$ cat src/rtl/vga_timing_gen_pkg.sv
// ---------------------------------------------------------------------------
// vga_timing_pkg
// Shared constants for the 800x600@72 raster generator: visible area,
// porches, sync widths, totals, default sync polarity, the colour-bar
// palette used by the optional test pattern (VGA_TEST_PATTERN_EN), and
// small helpers for bar selection.
// ---------------------------------------------------------------------------
package vga_timing_pkg;

  localparam int unsigned CNT_W         = 12;

  localparam int unsigned DISP_COLS_DEF = 800;
  localparam int unsigned H_FP_DEF      = 56;
  localparam int unsigned H_SYNC_DEF    = 120;
  localparam int unsigned H_BP_DEF      = 64;
  localparam int unsigned H_TOTAL_DEF   = DISP_COLS_DEF + H_FP_DEF + H_SYNC_DEF + H_BP_DEF;

  localparam int unsigned DISP_ROWS_DEF = 600;
  localparam int unsigned V_FP_DEF      = 37;
  localparam int unsigned V_SYNC_DEF    = 6;
  localparam int unsigned V_BP_DEF      = 23;
  localparam int unsigned V_TOTAL_DEF   = DISP_ROWS_DEF + V_FP_DEF + V_SYNC_DEF + V_BP_DEF;

  localparam logic        SYNC_POL_DEF  = 1'b1;

  localparam int unsigned NUM_BARS      = 8;

  // Raw per-pixel timing flags; vis is the MSB of the packed form.
  typedef struct packed {
    logic vis;
    logic hs;
    logic vs;
  } sync_bits_t;

  // Colour-bar palette, left to right.
  function automatic logic [7:0] bar_color(input logic [2:0] idx);
    logic [7:0] c;
    case (idx)
      3'd0:    c = 8'hFF;
      3'd1:    c = 8'hE0;
      3'd2:    c = 8'hFC;
      3'd3:    c = 8'h1C;
      3'd4:    c = 8'h1F;
      3'd5:    c = 8'h03;
      3'd6:    c = 8'hE3;
      default: c = 8'h00;
    endcase
    return c;
  endfunction

  // Bar index of a column using compares against bar boundaries (no divider).
  // Columns past the last boundary saturate at the last bar; they are blanked anyway.
  function automatic logic [2:0] bar_index(input logic [CNT_W-1:0] col,
                                           input int unsigned      bar_w);
    logic [2:0] idx;
    idx = '0;
    for (int unsigned i = 1; i < NUM_BARS; i++) begin
      if (32'(col) >= i * bar_w) idx = i[2:0];
    end
    return idx;
  endfunction

endpackage

$ cat src/rtl/vga_timing_gen_if.sv
// ---------------------------------------------------------------------------
// vga_timing_gen_if
// Bundle between the timing generator and the draw stage / DAC pins.
//   col_counter, row_counter : raster position (to draw stage)
//   rgb_in                   : pixel from draw stage
//   test_pattern             : colour-bar select (used only with VGA_TEST_PATTERN_EN)
//   rgb, hsync, vsync        : to DAC pins
//   video_on, frame_tick     : visible-area flag, once-per-frame pulse
// master = the timing generator, slave = the draw stage / consumer side.
// ---------------------------------------------------------------------------
interface vga_timing_gen_if;
  logic [11:0] col_counter;
  logic [11:0] row_counter;
  logic [7:0]  rgb_in;
  logic        test_pattern;
  logic [7:0]  rgb;
  logic        hsync;
  logic        vsync;
  logic        video_on;
  logic        frame_tick;

  modport master (
    output col_counter, row_counter, rgb, hsync, vsync, video_on, frame_tick,
    input  rgb_in, test_pattern
  );

  modport slave (
    input  col_counter, row_counter, rgb, hsync, vsync, video_on, frame_tick,
    output rgb_in, test_pattern
  );
endinterface

$ cat src/rtl/vga_timing_gen_sync_delay_line.sv
// ---------------------------------------------------------------------------
// sync_delay_line
// DEPTH-stage (0..4) shift register of WIDTH bits with an asynchronous
// active-low reset to a caller-supplied value. DEPTH=0 is a plain wire.
//   clk, rst_n  : clock, async active-low reset
//   rst_val_i   : value loaded into every stage while in reset
//   din_i       : input word
//   dout_o      : input word delayed by DEPTH clocks
// ---------------------------------------------------------------------------
module sync_delay_line #(
  parameter int unsigned DEPTH = 1,
  parameter int unsigned WIDTH = 3
) (
  input  logic             clk,
  input  logic             rst_n,
  input  logic [WIDTH-1:0] rst_val_i,
  input  logic [WIDTH-1:0] din_i,
  output logic [WIDTH-1:0] dout_o
);

  if (DEPTH == 0) begin : g_bypass
    assign dout_o = din_i;
  end else begin : g_pipe
    logic [WIDTH-1:0] stage_q [DEPTH];

    always_ff @(posedge clk or negedge rst_n) begin
      if (!rst_n) begin
        for (int unsigned i = 0; i < DEPTH; i++) stage_q[i] <= rst_val_i;
      end else begin
        stage_q[0] <= din_i;
        for (int unsigned i = 1; i < DEPTH; i++) stage_q[i] <= stage_q[i-1];
      end
    end

    assign dout_o = stage_q[DEPTH-1];
  end

endmodule

$ cat src/rtl/vga_timing_gen.sv
// ---------------------------------------------------------------------------
// vga_timing_gen
// Raster timing for the display: free-running column/row counters, sync and
// blanking decode, a per-frame tick, and the final blanked pixel register.
// Optional feature macro: VGA_TEST_PATTERN_EN (colour bars on test_pattern).
//   clk    : pixel clock
//   rst_n  : asynchronous active-low reset
//   vga    : vga_timing_gen_if.master (counters out, rgb_in in, sync/rgb out)
// Sync/video_on appear PIPE_DELAY+1 clocks after the counter value that
// produced them; rgb is registered one clock after rgb_in.
// ---------------------------------------------------------------------------
module vga_timing_gen
  import vga_timing_pkg::*;
#(
  parameter int unsigned DISP_COLS  = DISP_COLS_DEF,
  parameter int unsigned DISP_ROWS  = DISP_ROWS_DEF,
  parameter int unsigned H_FP       = H_FP_DEF,
  parameter int unsigned H_SYNC     = H_SYNC_DEF,
  parameter int unsigned H_BP       = H_BP_DEF,
  parameter int unsigned V_FP       = V_FP_DEF,
  parameter int unsigned V_SYNC     = V_SYNC_DEF,
  parameter int unsigned V_BP       = V_BP_DEF,
  parameter logic        SYNC_POL   = SYNC_POL_DEF,
  parameter int unsigned PIPE_DELAY = 1
) (
  input  logic             clk,
  input  logic             rst_n,
  vga_timing_gen_if.master vga
);

  localparam int unsigned H_TOTAL = DISP_COLS + H_FP + H_SYNC + H_BP;
  localparam int unsigned V_TOTAL = DISP_ROWS + V_FP + V_SYNC + V_BP;

  localparam logic [CNT_W-1:0] LAST_COL = CNT_W'(H_TOTAL - 1);
  localparam logic [CNT_W-1:0] LAST_ROW = CNT_W'(V_TOTAL - 1);
  localparam logic [CNT_W-1:0] VIS_COLS = CNT_W'(DISP_COLS);
  localparam logic [CNT_W-1:0] VIS_ROWS = CNT_W'(DISP_ROWS);
  localparam logic [CNT_W-1:0] HS_START = CNT_W'(DISP_COLS + H_FP);
  localparam logic [CNT_W-1:0] HS_END   = CNT_W'(DISP_COLS + H_FP + H_SYNC - 1);
  localparam logic [CNT_W-1:0] VS_START = CNT_W'(DISP_ROWS + V_FP);
  localparam logic [CNT_W-1:0] VS_END   = CNT_W'(DISP_ROWS + V_FP + V_SYNC - 1);

  // ---------------- raster counters ----------------
  logic [CNT_W-1:0] col_q, col_d;
  logic [CNT_W-1:0] row_q, row_d;

  always_comb begin
    col_d = col_q + 1'b1;
    row_d = row_q;
    if (col_q == LAST_COL) begin
      col_d = '0;
      row_d = (row_q == LAST_ROW) ? '0 : row_q + 1'b1;
    end
  end

  always_ff @(posedge clk or negedge rst_n) begin
    if (!rst_n) begin
      col_q <= '0;
      row_q <= '0;
    end else begin
      col_q <= col_d;
      row_q <= row_d;
    end
  end

  // ---------------- raw decode ----------------
  sync_bits_t raw;

  always_comb begin
    raw.vis = (col_q < VIS_COLS) && (row_q < VIS_ROWS);
    raw.hs  = ((col_q >= HS_START) && (col_q <= HS_END)) ? SYNC_POL : ~SYNC_POL;
    raw.vs  = ((row_q >= VS_START) && (row_q <= VS_END)) ? SYNC_POL : ~SYNC_POL;
  end

  localparam sync_bits_t SYNC_RST = '{vis: 1'b0, hs: ~SYNC_POL, vs: ~SYNC_POL};

  // ---------------- delay line + pixel source ----------------
  sync_bits_t dly;
  logic [7:0] pix;

`ifdef VGA_TEST_PATTERN_EN
  // The bar index rides the same delay line as the sync flags so the bars
  // line up with the delayed visible area.
  localparam int unsigned DL_W = 6;

  logic [2:0]      bar_raw;
  logic [2:0]      bar_dly;
  logic [DL_W-1:0] dl_out;

  assign bar_raw = bar_index(col_q, DISP_COLS / NUM_BARS);

  sync_delay_line #(
    .DEPTH (PIPE_DELAY),
    .WIDTH (DL_W)
  ) u_sync_delay_line (
    .clk       (clk),
    .rst_n     (rst_n),
    .rst_val_i ({3'b000, SYNC_RST}),
    .din_i     ({bar_raw, raw}),
    .dout_o    (dl_out)
  );

  assign bar_dly = dl_out[5:3];
  assign dly     = dl_out[2:0];
  assign pix     = vga.test_pattern ? bar_color(bar_dly) : vga.rgb_in;
`else
  localparam int unsigned DL_W = 3;

  logic [DL_W-1:0] dl_out;

  sync_delay_line #(
    .DEPTH (PIPE_DELAY),
    .WIDTH (DL_W)
  ) u_sync_delay_line (
    .clk       (clk),
    .rst_n     (rst_n),
    .rst_val_i (SYNC_RST),
    .din_i     (raw),
    .dout_o    (dl_out)
  );

  assign dly = dl_out;
  assign pix = vga.rgb_in;
`endif

  // ---------------- output registers ----------------
  logic [7:0] rgb_q, rgb_d;
  logic       hs_q, vs_q, von_q, tick_q, tick_d;

  always_comb begin
    rgb_d  = dly.vis ? pix : '0;
    // Tick is taken straight from the counters, not through the delay line.
    tick_d = (col_q == '0) && (row_q == VIS_ROWS);
  end

  always_ff @(posedge clk or negedge rst_n) begin
    if (!rst_n) begin
      rgb_q  <= '0;
      hs_q   <= ~SYNC_POL;
      vs_q   <= ~SYNC_POL;
      von_q  <= 1'b0;
      tick_q <= 1'b0;
    end else begin
      rgb_q  <= rgb_d;
      hs_q   <= dly.hs;
      vs_q   <= dly.vs;
      von_q  <= dly.vis;
      tick_q <= tick_d;
    end
  end

  assign vga.col_counter = col_q;
  assign vga.row_counter = row_q;
  assign vga.rgb         = rgb_q;
  assign vga.hsync       = hs_q;
  assign vga.vsync       = vs_q;
  assign vga.video_on    = von_q;
  assign vga.frame_tick  = tick_q;

endmodule

$ cat src/flat_wrapper.sv
// flat-port wrapper written by rule: the top's interface ports become plain ports
module vga_timing_gen_flat import vga_timing_pkg::*;
#(
  parameter int unsigned DISP_COLS  = DISP_COLS_DEF,
  parameter int unsigned DISP_ROWS  = DISP_ROWS_DEF,
  parameter int unsigned H_FP       = H_FP_DEF,
  parameter int unsigned H_SYNC     = H_SYNC_DEF,
  parameter int unsigned H_BP       = H_BP_DEF,
  parameter int unsigned V_FP       = V_FP_DEF,
  parameter int unsigned V_SYNC     = V_SYNC_DEF,
  parameter int unsigned V_BP       = V_BP_DEF,
  parameter logic        SYNC_POL   = SYNC_POL_DEF,
  parameter int unsigned PIPE_DELAY = 1
)
  (clk, rst_n, vga_col_counter, vga_row_counter, vga_rgb, vga_hsync, vga_vsync, vga_video_on, vga_frame_tick, vga_rgb_in, vga_test_pattern);
  vga_timing_gen_if vga_i ();
  input  logic clk;
  input  logic rst_n;
  output wire logic [$bits(vga_i.col_counter)-1:0] vga_col_counter;
  output wire logic [$bits(vga_i.row_counter)-1:0] vga_row_counter;
  output wire logic [$bits(vga_i.rgb)-1:0] vga_rgb;
  output wire logic [$bits(vga_i.hsync)-1:0] vga_hsync;
  output wire logic [$bits(vga_i.vsync)-1:0] vga_vsync;
  output wire logic [$bits(vga_i.video_on)-1:0] vga_video_on;
  output wire logic [$bits(vga_i.frame_tick)-1:0] vga_frame_tick;
  input wire logic [$bits(vga_i.rgb_in)-1:0] vga_rgb_in;
  input wire logic [$bits(vga_i.test_pattern)-1:0] vga_test_pattern;
  assign vga_col_counter = vga_i.col_counter;
  assign vga_row_counter = vga_i.row_counter;
  assign vga_rgb = vga_i.rgb;
  assign vga_hsync = vga_i.hsync;
  assign vga_vsync = vga_i.vsync;
  assign vga_video_on = vga_i.video_on;
  assign vga_frame_tick = vga_i.frame_tick;
  assign vga_i.rgb_in = vga_rgb_in;
  assign vga_i.test_pattern = vga_test_pattern;
  vga_timing_gen #(.DISP_COLS(DISP_COLS), .DISP_ROWS(DISP_ROWS), .H_FP(H_FP), .H_SYNC(H_SYNC), .H_BP(H_BP), .V_FP(V_FP), .V_SYNC(V_SYNC), .V_BP(V_BP), .SYNC_POL(SYNC_POL), .PIPE_DELAY(PIPE_DELAY)) u_core (.clk(clk), .rst_n(rst_n), .vga(vga_i));
endmodule
$ cat config.mk
export PLATFORM = ihp-sg13g2
export DESIGN_NAME = vga_timing_gen_flat
export DESIGN_NICKNAME = d
export VERILOG_FILES = /design/src/rtl/vga_timing_gen_pkg.sv /design/src/rtl/vga_timing_gen_if.sv /design/src/rtl/vga_timing_gen_sync_delay_line.sv /design/src/rtl/vga_timing_gen.sv /design/src/flat_wrapper.sv
export SDC_FILE = /design/constraint.sdc
export NUM_CORES = 1
export LEC_CHECK = 0
export ABC_AREA = 1
export BUFFER_PORTS_ARGS = -buffer_cell sg13g2_buf_4
export CAP_MARGIN = 5
export CORE_MARGIN = 20
export CORE_UTILIZATION = 25
export CTS_CLUSTER_SIZE = 7
export DETAILED_ROUTE_END_ITERATION = 8
export MAX_ROUTING_LAYER = Metal4
export PLACE_DENSITY_LB_ADDON = 0.2
export SETUP_SLACK_MARGIN = 0.15
export SYNTH_ARGS = -nofsm -noshare
export SYNTH_HDL_FRONTEND = slang
export SYNTH_SLANG_ARGS = --single-unit
$ cat constraint.sdc
create_clock -name clk -period 1.71 [get_ports clk]
set_clock_uncertainty 0.15 [all_clocks]
set_input_delay 0.342 -clock clk [delete_from_list [all_inputs] [get_ports clk]]
set_output_delay 0.342 -clock clk [all_outputs]
set_load 0.005 [all_outputs]
==> metrics, run 1 <==
DP HPWL 4860 um; CTS sink cnt 39; FF-to-FF setup slack roughly 0.33 ns; Synth Instances between 150 and 200; largest family of logic cells by synthesized area simple AND/OR/NAND/NOR gates; drc violations 0; Total GRT Usage 0.0536; CTS buffer count 9; Area Growth Syn to Fin 27.9%; Yosys reg bits 39; Ant. Diodes 0; WHS Path Cells 0; Max FO, Critical Path 7; max-fanout violation count 0; Worst R2R Path Depth 9; core area between 10,000 and 15,000 sq um; leakage power around 500 nW; Post-synth top cells 39 x dfrbpq_1, 29 x inv_1, 28 x nor2_1; syn nets around 200; drt first-iter violations 47; boundary pin count 47; Final Core Density 0.338; number of iterations in the first detailed-routing pass 2; clk slew on worst S/H paths around 0.04 ns; Final min period 1.38 ns; Sequential Area ~1900 sq um; Simple-Gate Fraction of Synth Area 0.265; Hold Slack around 0.045 ns; largest net degree at the start of global routing 9; I/O Buffers 45; Initial Util 0.264; compound-gate portion of the synthesized area 0.0291; count leader, synth dfrbpq_1; drt total wl roughly 6000 um; Main synth FF type dfrbpq_1; xor and xnor area share after synthesis 0.0420; PwrDens slightly above 400 nW/um^2; first-pass GRT wire length 9620 um; Via density between 5 and 6; fmax 727 MHz; DIE HEIGHT 152 um; Hold Crit Class reg -> reg; row cnt 28; mux cell area share after synthesis 0; RR Startpoint u_core.vga.col_counter[6]; Resized cells post-CTS 0; number of fill cells in the layout a little under 800; GP Congestion 0.629; final setup TNS 0 ns; H-Tree Depth 3; hold_buf cts 0; Routed WL per cell 24.2 um; peak supply drop between 0.003 and 0.004 V; GR Overflow Total 0; number of global-route vias before repair about 1,500; max_slew headroom 0.903; routed vias between 1,000 and 1,500; initial antenna violation count 0; synthesized area 3110 sq um; TritonCTS clock tree done; period utilization 0.805; # nets final 262; worst path required time ~1.7 ns; Multi-input gate area about 1000 sq um; max-cap check violation count 0; library cells used by synthesis 19; Yosys warnings 1; Slew @ Worst Pin between 0.2 and 0.25 ns; leading area contributor after synthesis dfrbpq_1; unrepaired setup endpoints after global routing false; crit start category flip-flop; # Taps 0; share of cells above drive strength 1 0.244; type of the worst setup path reg -> reg; top post-synthesis cells by area dfrbpq_1 61%, nor2_1 6.5%, nand2_1 6.3%; Worst Path Arrival about 1.3 ns; Power, Total 1.65 mW; status finished clean; Hold Fails Final Rpt 0; fin. max-slew vios 0; Hold Crit Endpoint u_core.vga.hsync; Hold Startpoint u_core.u_sync_delay_line.dout_o[1]; DIE AREA between 20,000 and 25,000 sq um; post-route ant nets 0; Root Driver buf_4; Avg Cell Area, Syn about 17 sq um; Worst setup EP type flip-flop; Non-Filler Instances between 200 and 300; r2r endpoint u_core.vga.row_counter[9]; Post-CTS Setup Bufs 0; Synth top area share 0.614; final setup vio count 0; Max clock buf depth 2; Die Wd around 150 um; clock insertion delay at the later pin of the skew report 0.23 ns; Placed Instances 240; sequential share of the synthesized area 0.614
[report_power, final]
group	switching [mW]	internal, mW
combinational	0.0183	0.0222
sequential	0.00155	1.22
clock	0.197	0.194
total	0.217	1.43
[sequential cells by signal, indices dropped and copies added, names as in the netlist]
signal,count
u_core.vga.row_counter,12
u_core.vga.rgb,8
u_core.vga.frame_tick,1
u_core.vga.col_counter,12
u_core.u_sync_delay_line.dout_o,3
u_core.vga.hsync,1
u_core.vga.vsync,1
u_core.vga.video_on,1
[metal layers]
metal / routed length (um) / up-vias / GRT usage / share of wire
Metal5: 0 / - / - / 0
Metal4: 24 / 0 / 0 / 0.0040
Metal3: 2860 / 4 / 0.0639 / 0.47
Metal2: 3160 / 571 / 0.0936 / 0.52
Metal1: - / 747 / - / -
[how the worst max path moves through the flow]
stage,start,to,slack [ns]
2_1_floorplan,u_core.vga.col_counter[2],u_core.vga.row_counter[11],0.52
6_report,u_core.vga.col_counter[6],u_core.vga.row_counter[9],0.33
3_3_place_gp,u_core.vga.col_counter[6],u_core.vga.row_counter[9],0.35
4_1_cts,u_core.vga.col_counter[6],u_core.vga.row_counter[9],0.32
5_1_grt,u_core.vga.col_counter[6],u_core.vga.row_counter[7],0.19
3_5_place_dp,u_core.vga.col_counter[6],u_core.vga.row_counter[9],0.33
[critical path, stage by stage (launching register included)]
cell and delay [ns]:
dfrbpq_1 0.21, nor2_1 0.14, nand2_1 0.09, nor2_1 0.09, nand2_2 0.15, buf_1 0.14
nor2_1 0.12, nand3_1 0.09, nand2_1 0.06, nor2_1 0.04
[placed cells by master, fill, tap and decap left out, types with 3 or more instances in the layout]
cell      synthesis  layout
a21oi_1           9       9
buf_1             0      11
buf_4             0      54
dfrbpq_1         39      39
inv_1            29      30
nand2_1          27      27
nand2b_1          3       3
nand3_1          10      10
nand4_1           4       4
nor2_1           28      28
nor2_2            3       3
nor3_1           13      13
xnor2_1           6       6
xor2_1            3       3
[area by class of cell]
| cell class | count | share of cell area |
|---|---|---|
| timing repair buffer | 56 | 0.184 |
| clock inverter | 1 | 0.00137 |
| clock buffer | 9 | 0.0328 |
| sequential | 39 | 0.480 |
| multi-input combinational | 116 | 0.262 |
| inverter | 29 | 0.0396 |
[per-stage QoR]
step / setup WS [ns] / instance area, sq um
final: 0.334 / 3980
after global routing: 0.188 / 3980
after CTS: 0.315 / 3980
after detailed placement: 0.331 / 3850
after global placement: 0.351 / 3850
after floorplan: 0.524 / 3110
[logic make-up (layout without fill, tap and decap cells)]
kind of cell              Yosys count  count (layout)
DFF                                39              39
AOI/OAI and AO/OA                  10              10
and+or+nand+nor                    97              97
xor gates and xnor gates            9               9
buffers and inverters              29              95
No activity file was read; power rests on OpenSTA's default activity.
==> run 2: changes to the inputs <==
Clock period 1.71 ns to 1.3 ns, I/O delays scaled along.
==> run 2 against run 1 <==
Power increased by 37%. Sequential cell count unchanged. Final cell count rose by 16%. Cell area is 11% higher. Non-clock buffer count is 34 higher. Register-to-register slack worse by 0.20 ns. Critical endpoint is now u_core.vga.col_counter[10].
==> metrics, run 2 (same netlist as run 1, synthesis figures left out) <==
number of fill cells in the layout 778 (-0.77%); Hold Crit Class in -> reg; type of the worst setup path reg -> reg; clk slew on worst S/H paths 0.05 ns (about the same); initial antenna violation count 0 (unchanged); Max FO, Critical Path 4 (-3); Via density 4.99 (-5.7%); Max clock buf depth 2 (unchanged); period utilization 0.896 (+0.0912); # Taps 0 (unchanged); Non-Filler Instances 290 (+16%); Total GRT Usage 0.0551 (+0.00155); Slew @ Worst Pin 0.222 ns (-0.0207 ns); status finished clean; Root Driver buf_4; CP peak stage delay 0.19 ns (-0.02 ns); TritonCTS clock tree done; Slowest-stage cell, CP dfrbpq_2; drt first-iter violations 55 (+17%); final setup vio count 0 (unchanged); core area 11,800 sq um (unchanged); max-cap check violation count 0 (unchanged); max_slew headroom 0.911 (+0.00826); PwrDens 510 nW/um^2 (+23%); largest net degree at the start of global routing 9 (unchanged); Die Wd 152 um (unchanged); H-Tree Depth 3 (unchanged); CTS buffer count 9 (unchanged); Sequential Area 1920 sq um (+0.48%); Worst Path Arrival 1.12 ns (-0.22 ns); Worst setup EP type flip-flop; crit start category flip-flop; Top cell by count, worst path buf_2; crit path cell chain nand3_1, buf_2, nor4_2, buf_2, a21oi_2, nor3_2; DP HPWL 5080 um (+4.4%); row cnt 28 (unchanged); Placed Instances 255 (+6.3%); final setup TNS 0 ns (unchanged); max-fanout violation count 0 (unchanged); Area after DPL 3980 sq um (+3.4%); Area Growth Syn to Fin 42.0%; CTS sink cnt 39 (unchanged); routed vias 1,446 (+9.4%); Final min period 1.16 ns (-0.211 ns); leakage power 481 nW (-5.0%); DIE HEIGHT 152 um (unchanged); Hold Fails Final Rpt 0 (unchanged); Initial Util 0.264 (unchanged); first-pass GRT wire length 10,000 um (+4.3%); Power, Total 2.26 mW (+37%); clock insertion delay at the later pin of the skew report 0.23 ns (about the same); # nets final 296 (+13%); RR Startpoint u_core.vga.col_counter[2]; drt total wl 6470 um (+7.0%); I/O Buffers 45 (unchanged); Multi-input gate area 1150 sq um (+9.9%); peak supply drop 0.00593 V (+55%); number of iterations in the first detailed-routing pass 4 (+2); post-route ant nets 0 (unchanged); most frequent cells in the layout 54 x buf_4, 44 x buf_1, 34 x dfrbpq_1; fin. max-slew vios 0 (unchanged); drc violations 0 (unchanged); GP Congestion 0.658 (+4.5%); fmax 858 MHz (+18%); unrepaired setup endpoints after global routing true; Routed WL per cell 22.3 um (-7.8%); Ant. Diodes 0 (unchanged); commonest non-fill, non-tap cell in the layout buf_4; DIE AREA 23,000 sq um (unchanged); worst path required time 1.26 ns (-0.42 ns); number of global-route vias before repair 1,540 (+6.0%); CP startpoint u_core.vga.col_counter[2]; boundary pin count 47 (unchanged); design area 4420 sq um (+11%); share of cells above drive strength 1 0.321 (+0.0767); Hold Startpoint vga_rgb_in[6]; GR Overflow Total 0 (unchanged)
## run 2: cell types whose count changed in the layout (fill, tap and decap cells not counted), moves of 5 or more
cell	delta
buf_1	+33
nor2_1	-9
nor2_2	+9
buf_2	+5
dfrbpq_1	-5
dfrbpq_2	+5
nor3_1	-5
nor3_2	+5
## run 2: layout make-up
type                            instances  area share
Inverter                               29      0.0361
Clock buffer                           15      0.0394
Sequential cell                        39       0.434
Timing Repair Buffer                   90       0.229
Multi-Input combinational cell        116       0.260
Clock inverter                          1     0.00123
## run 2: worst max-delay path, delay by kind of cell (launching register included)
family	cells	cell delay (ns)
AO/OA/AOI/OAI	1	0.06
AND/OR/NAND/NOR	3	0.37
flip-flops	1	0.19
buffers and inverters	2	0.28
## run 2: report_power, final
part	internal, mW	switching, mW
combinational	0.0308	0.0241
clock	0.308	0.288
sequential	1.60	0.00207
## run 2: final timing paths
path | slack (ns) | end | cells after the start
hold / removal | 0.02 | u_core.vga.rgb[6] | 3
min in group asynchronous | 0.08 | u_core.vga.col_counter[5] | 1
hold reg to reg | 0.05 | u_core.vga.hsync | 0
setup reg to reg | 0.14 | u_core.vga.col_counter[10] | 6
max in group asynchronous | 0.62 | u_core.vga.row_counter[0] | 2
setup / recovery | 0.14 | u_core.vga.col_counter[10] | 6
## run 2: repair_timing
item | CTS | global route
hold buffers | 0 | 1
setup buffers | 11 | 7
pin swaps | 5 | 13
gates resized for setup | 11 | 14
setup endpoints to repair | 15 | 19
endpoints found under the hold margin | 0 | 1
## run 2: metal layers
layer   up-vias  routed length [um]  GRT usage  share of wire
Metal3        4                3190     0.0690           0.49
Metal5        -                   0          -              0
Metal4        0                  35          0         0.0054
Metal1      825                   -          -              -
Metal2      617                3250     0.0920           0.50
## run 2: metrics by stage
step / worst slack, ns / util / hold slack, ns
floorplan: 0.131 / - / 0.0336
CTS: 0.138 / 0.363 / 0.0123
global placement: 0.0764 / 0.337 / 0.0342
global route: 0.0252 / 0.375 / 0.00159
finish: 0.135 / 0.375 / 0.0243
detailed placement: 0.0980 / 0.337 / 0.0342
==> run 3: changes to the inputs <==
Clock period 1.3 ns to 1.2 ns, I/O delays scaled along.
==> run 3 against run 2 <==
Sequential share of layout area decreased by 3.6 points. Die area unchanged. Core utilization increased by 3.7 points. Global-route usage increased by 0.30 points.
==> metrics, run 3 (same netlist as run 1, synthesis figures left out) <==
FF-to-FF setup slack 0.03 ns (-0.11 ns); crit path cell chain nand3_1, buf_2, nor2_2, nand2_2, buf_4, nor3_2, buf_1, nor3_1; Power, Total 2.44 mW (+8.4%); routed vias 1,537 (+6.3%); TritonCTS clock tree done; drt total wl 6700 um (+3.6%); Max clock buf depth 2 (unchanged); Total GRT Usage 0.0582 (+0.00303); post-route ant nets 0 (unchanged); Final min period 1.17 ns (+0.00778 ns); Die Wd 152 um (unchanged); clk slew on worst S/H paths 0.04 ns (about the same); most frequent cells in the layout 53 x buf_4, 41 x buf_1, 29 x inv_1; Hold Fails Final Rpt 0 (unchanged); Initial Util 0.264 (unchanged); WHS Path Cells 3 (unchanged); peak supply drop 0.00460 V (-22%); max-cap check violation count 0 (unchanged); H-Tree Depth 3 (unchanged); initial antenna violation count 0 (unchanged); final setup vio count 0 (unchanged); # nets final 323 (+9.1%); type of the worst setup path reg -> reg; GP Congestion 0.629 (-4.3%); commonest non-fill, non-tap cell in the layout buf_4; Worst setup EP type flip-flop; design area 4850 sq um (+9.8%); I/O Buffers 45 (unchanged); number of global-route vias before repair 1,728 (+12%); drc violations 0 (unchanged); Slew @ Worst Pin 0.237 ns (+0.0154 ns); period utilization 0.977 (+0.0812); Hold Startpoint vga_rgb_in[0]; Via density 4.85 (-2.8%); Area Growth Syn to Fin 55.9%; CTS sink cnt 39 (unchanged); Final Core Density 0.412 (+0.0366); first-pass GRT wire length 10,700 um (+7.0%); Metal4 WL 0 um (-100%); boundary pin count 47 (unchanged); CTS buffer count 9 (unchanged); Slowest-stage cell, CP dfrbpq_2; DIE HEIGHT 152 um (unchanged); worst path required time 1.16 ns (-0.10 ns); Worst R2R Path Depth 8 (+2); r2r endpoint u_core.vga.row_counter[4]; crit start category flip-flop; status finished clean; DP HPWL 5270 um (+3.7%); clock insertion delay at the later pin of the skew report 0.23 ns (about the same); max-fanout violation count 0 (unchanged); max_slew headroom 0.905 (-0.00613); # Taps 0 (unchanged); RR Startpoint u_core.vga.col_counter[0]; total stage count of the critical path 8 (+2); Routed WL per cell 21.1 um (-5.3%); largest net degree at the start of global routing 9 (unchanged); unrepaired setup endpoints after global routing true; fin. max-slew vios 0 (unchanged); Ant. Diodes 0 (unchanged); fmax 853 MHz (-0.66%); Placed Instances 279 (+9.4%); CP startpoint u_core.vga.col_counter[0]; CP Buf/Inv Count 3 (+1); share of cells above drive strength 1 0.388 (+0.0673); number of iterations in the first detailed-routing pass 4 (unchanged); Hold Slack 0.0179 ns (-0.00637 ns); CP peak stage delay 0.19 ns (about the same); PwrDens 504 nW/um^2 (-1.3%); Root Driver buf_4; core area 11,800 sq um (unchanged); Worst Path Arrival 1.14 ns (+0.02 ns); CP endpoint u_core.vga.row_counter[4]; Top delay family on crit path simple AND/OR/NAND/NOR gates; Metal2 WL 3560 um (+9.7%); leakage power 465 nW (-3.2%); Non-Filler Instances 317 (+9.3%); Hold Crit Class in -> reg; Max FO, Critical Path 5 (+1); GR Overflow Total 0 (unchanged); drt first-iter violations 50 (-9.1%); Area after DPL 4170 sq um (+4.8%); DIE AREA 23,000 sq um (unchanged); row cnt 28 (unchanged); wire length on Metal3 3140 um (-1.5%)
[run 3: repair_timing]
action	CTS	global route
setup endpoints to repair	24	39
setup buffers	8	7
hold buffers	5	2
hold endpoints to repair	5	2
pin swaps	7	12
gates resized for setup	12	46
[run 3: metrics by stage]
step	TNS [ns]	setup WS, ns
after floorplan	0	0.0319
after global placement	0	0.0187
after detailed placement	0	0.0165
after CTS	0	0.0223
after global routing	-0.614	-0.0727
final	0	0.0273
[run 3: how the worst min path moves through the flow]
stage	to	slack (ns)
3_5_place_dp	u_core.vga.hsync	0.04
5_1_grt	u_core.vga.rgb[0]	0.002
4_1_cts	u_core.vga.rgb[7]	0.001
6_report	u_core.vga.rgb[0]	0.02
2_1_floorplan	u_core.vga.hsync	0.03
3_3_place_gp	u_core.vga.vsync	0.04
[run 3: tightest hold or removal path, cell delays in order]
cell and delay, ns:
buf_4 0.06, nand2_1 0.04, inv_1 0.03
[run 3: per-layer routing]
layer   GRT usage  part of all wire  vias to the layer above
Metal5          -                 0                        -
Metal4          0                 0                        0
Metal3     0.0702              0.47                        0
Metal2      0.100              0.53                      661
Metal1          -                 -                      876
[run 3: power breakdown]
part / internal [mW] / switching [mW]
registers: 1.74 / 0.00243
logic: 0.0452 / 0.0288
clock network: 0.333 / 0.296
total: 2.12 / 0.328
[run 3: cell type report]
class,instances,area (sq um)
inverters,29,160
repair buffers,117,1450
flip-flops and latches,39,1930
clock buffers,15,174
multi-input cells,116,1130
clock inverters,1,5.44
fillers,743,6930
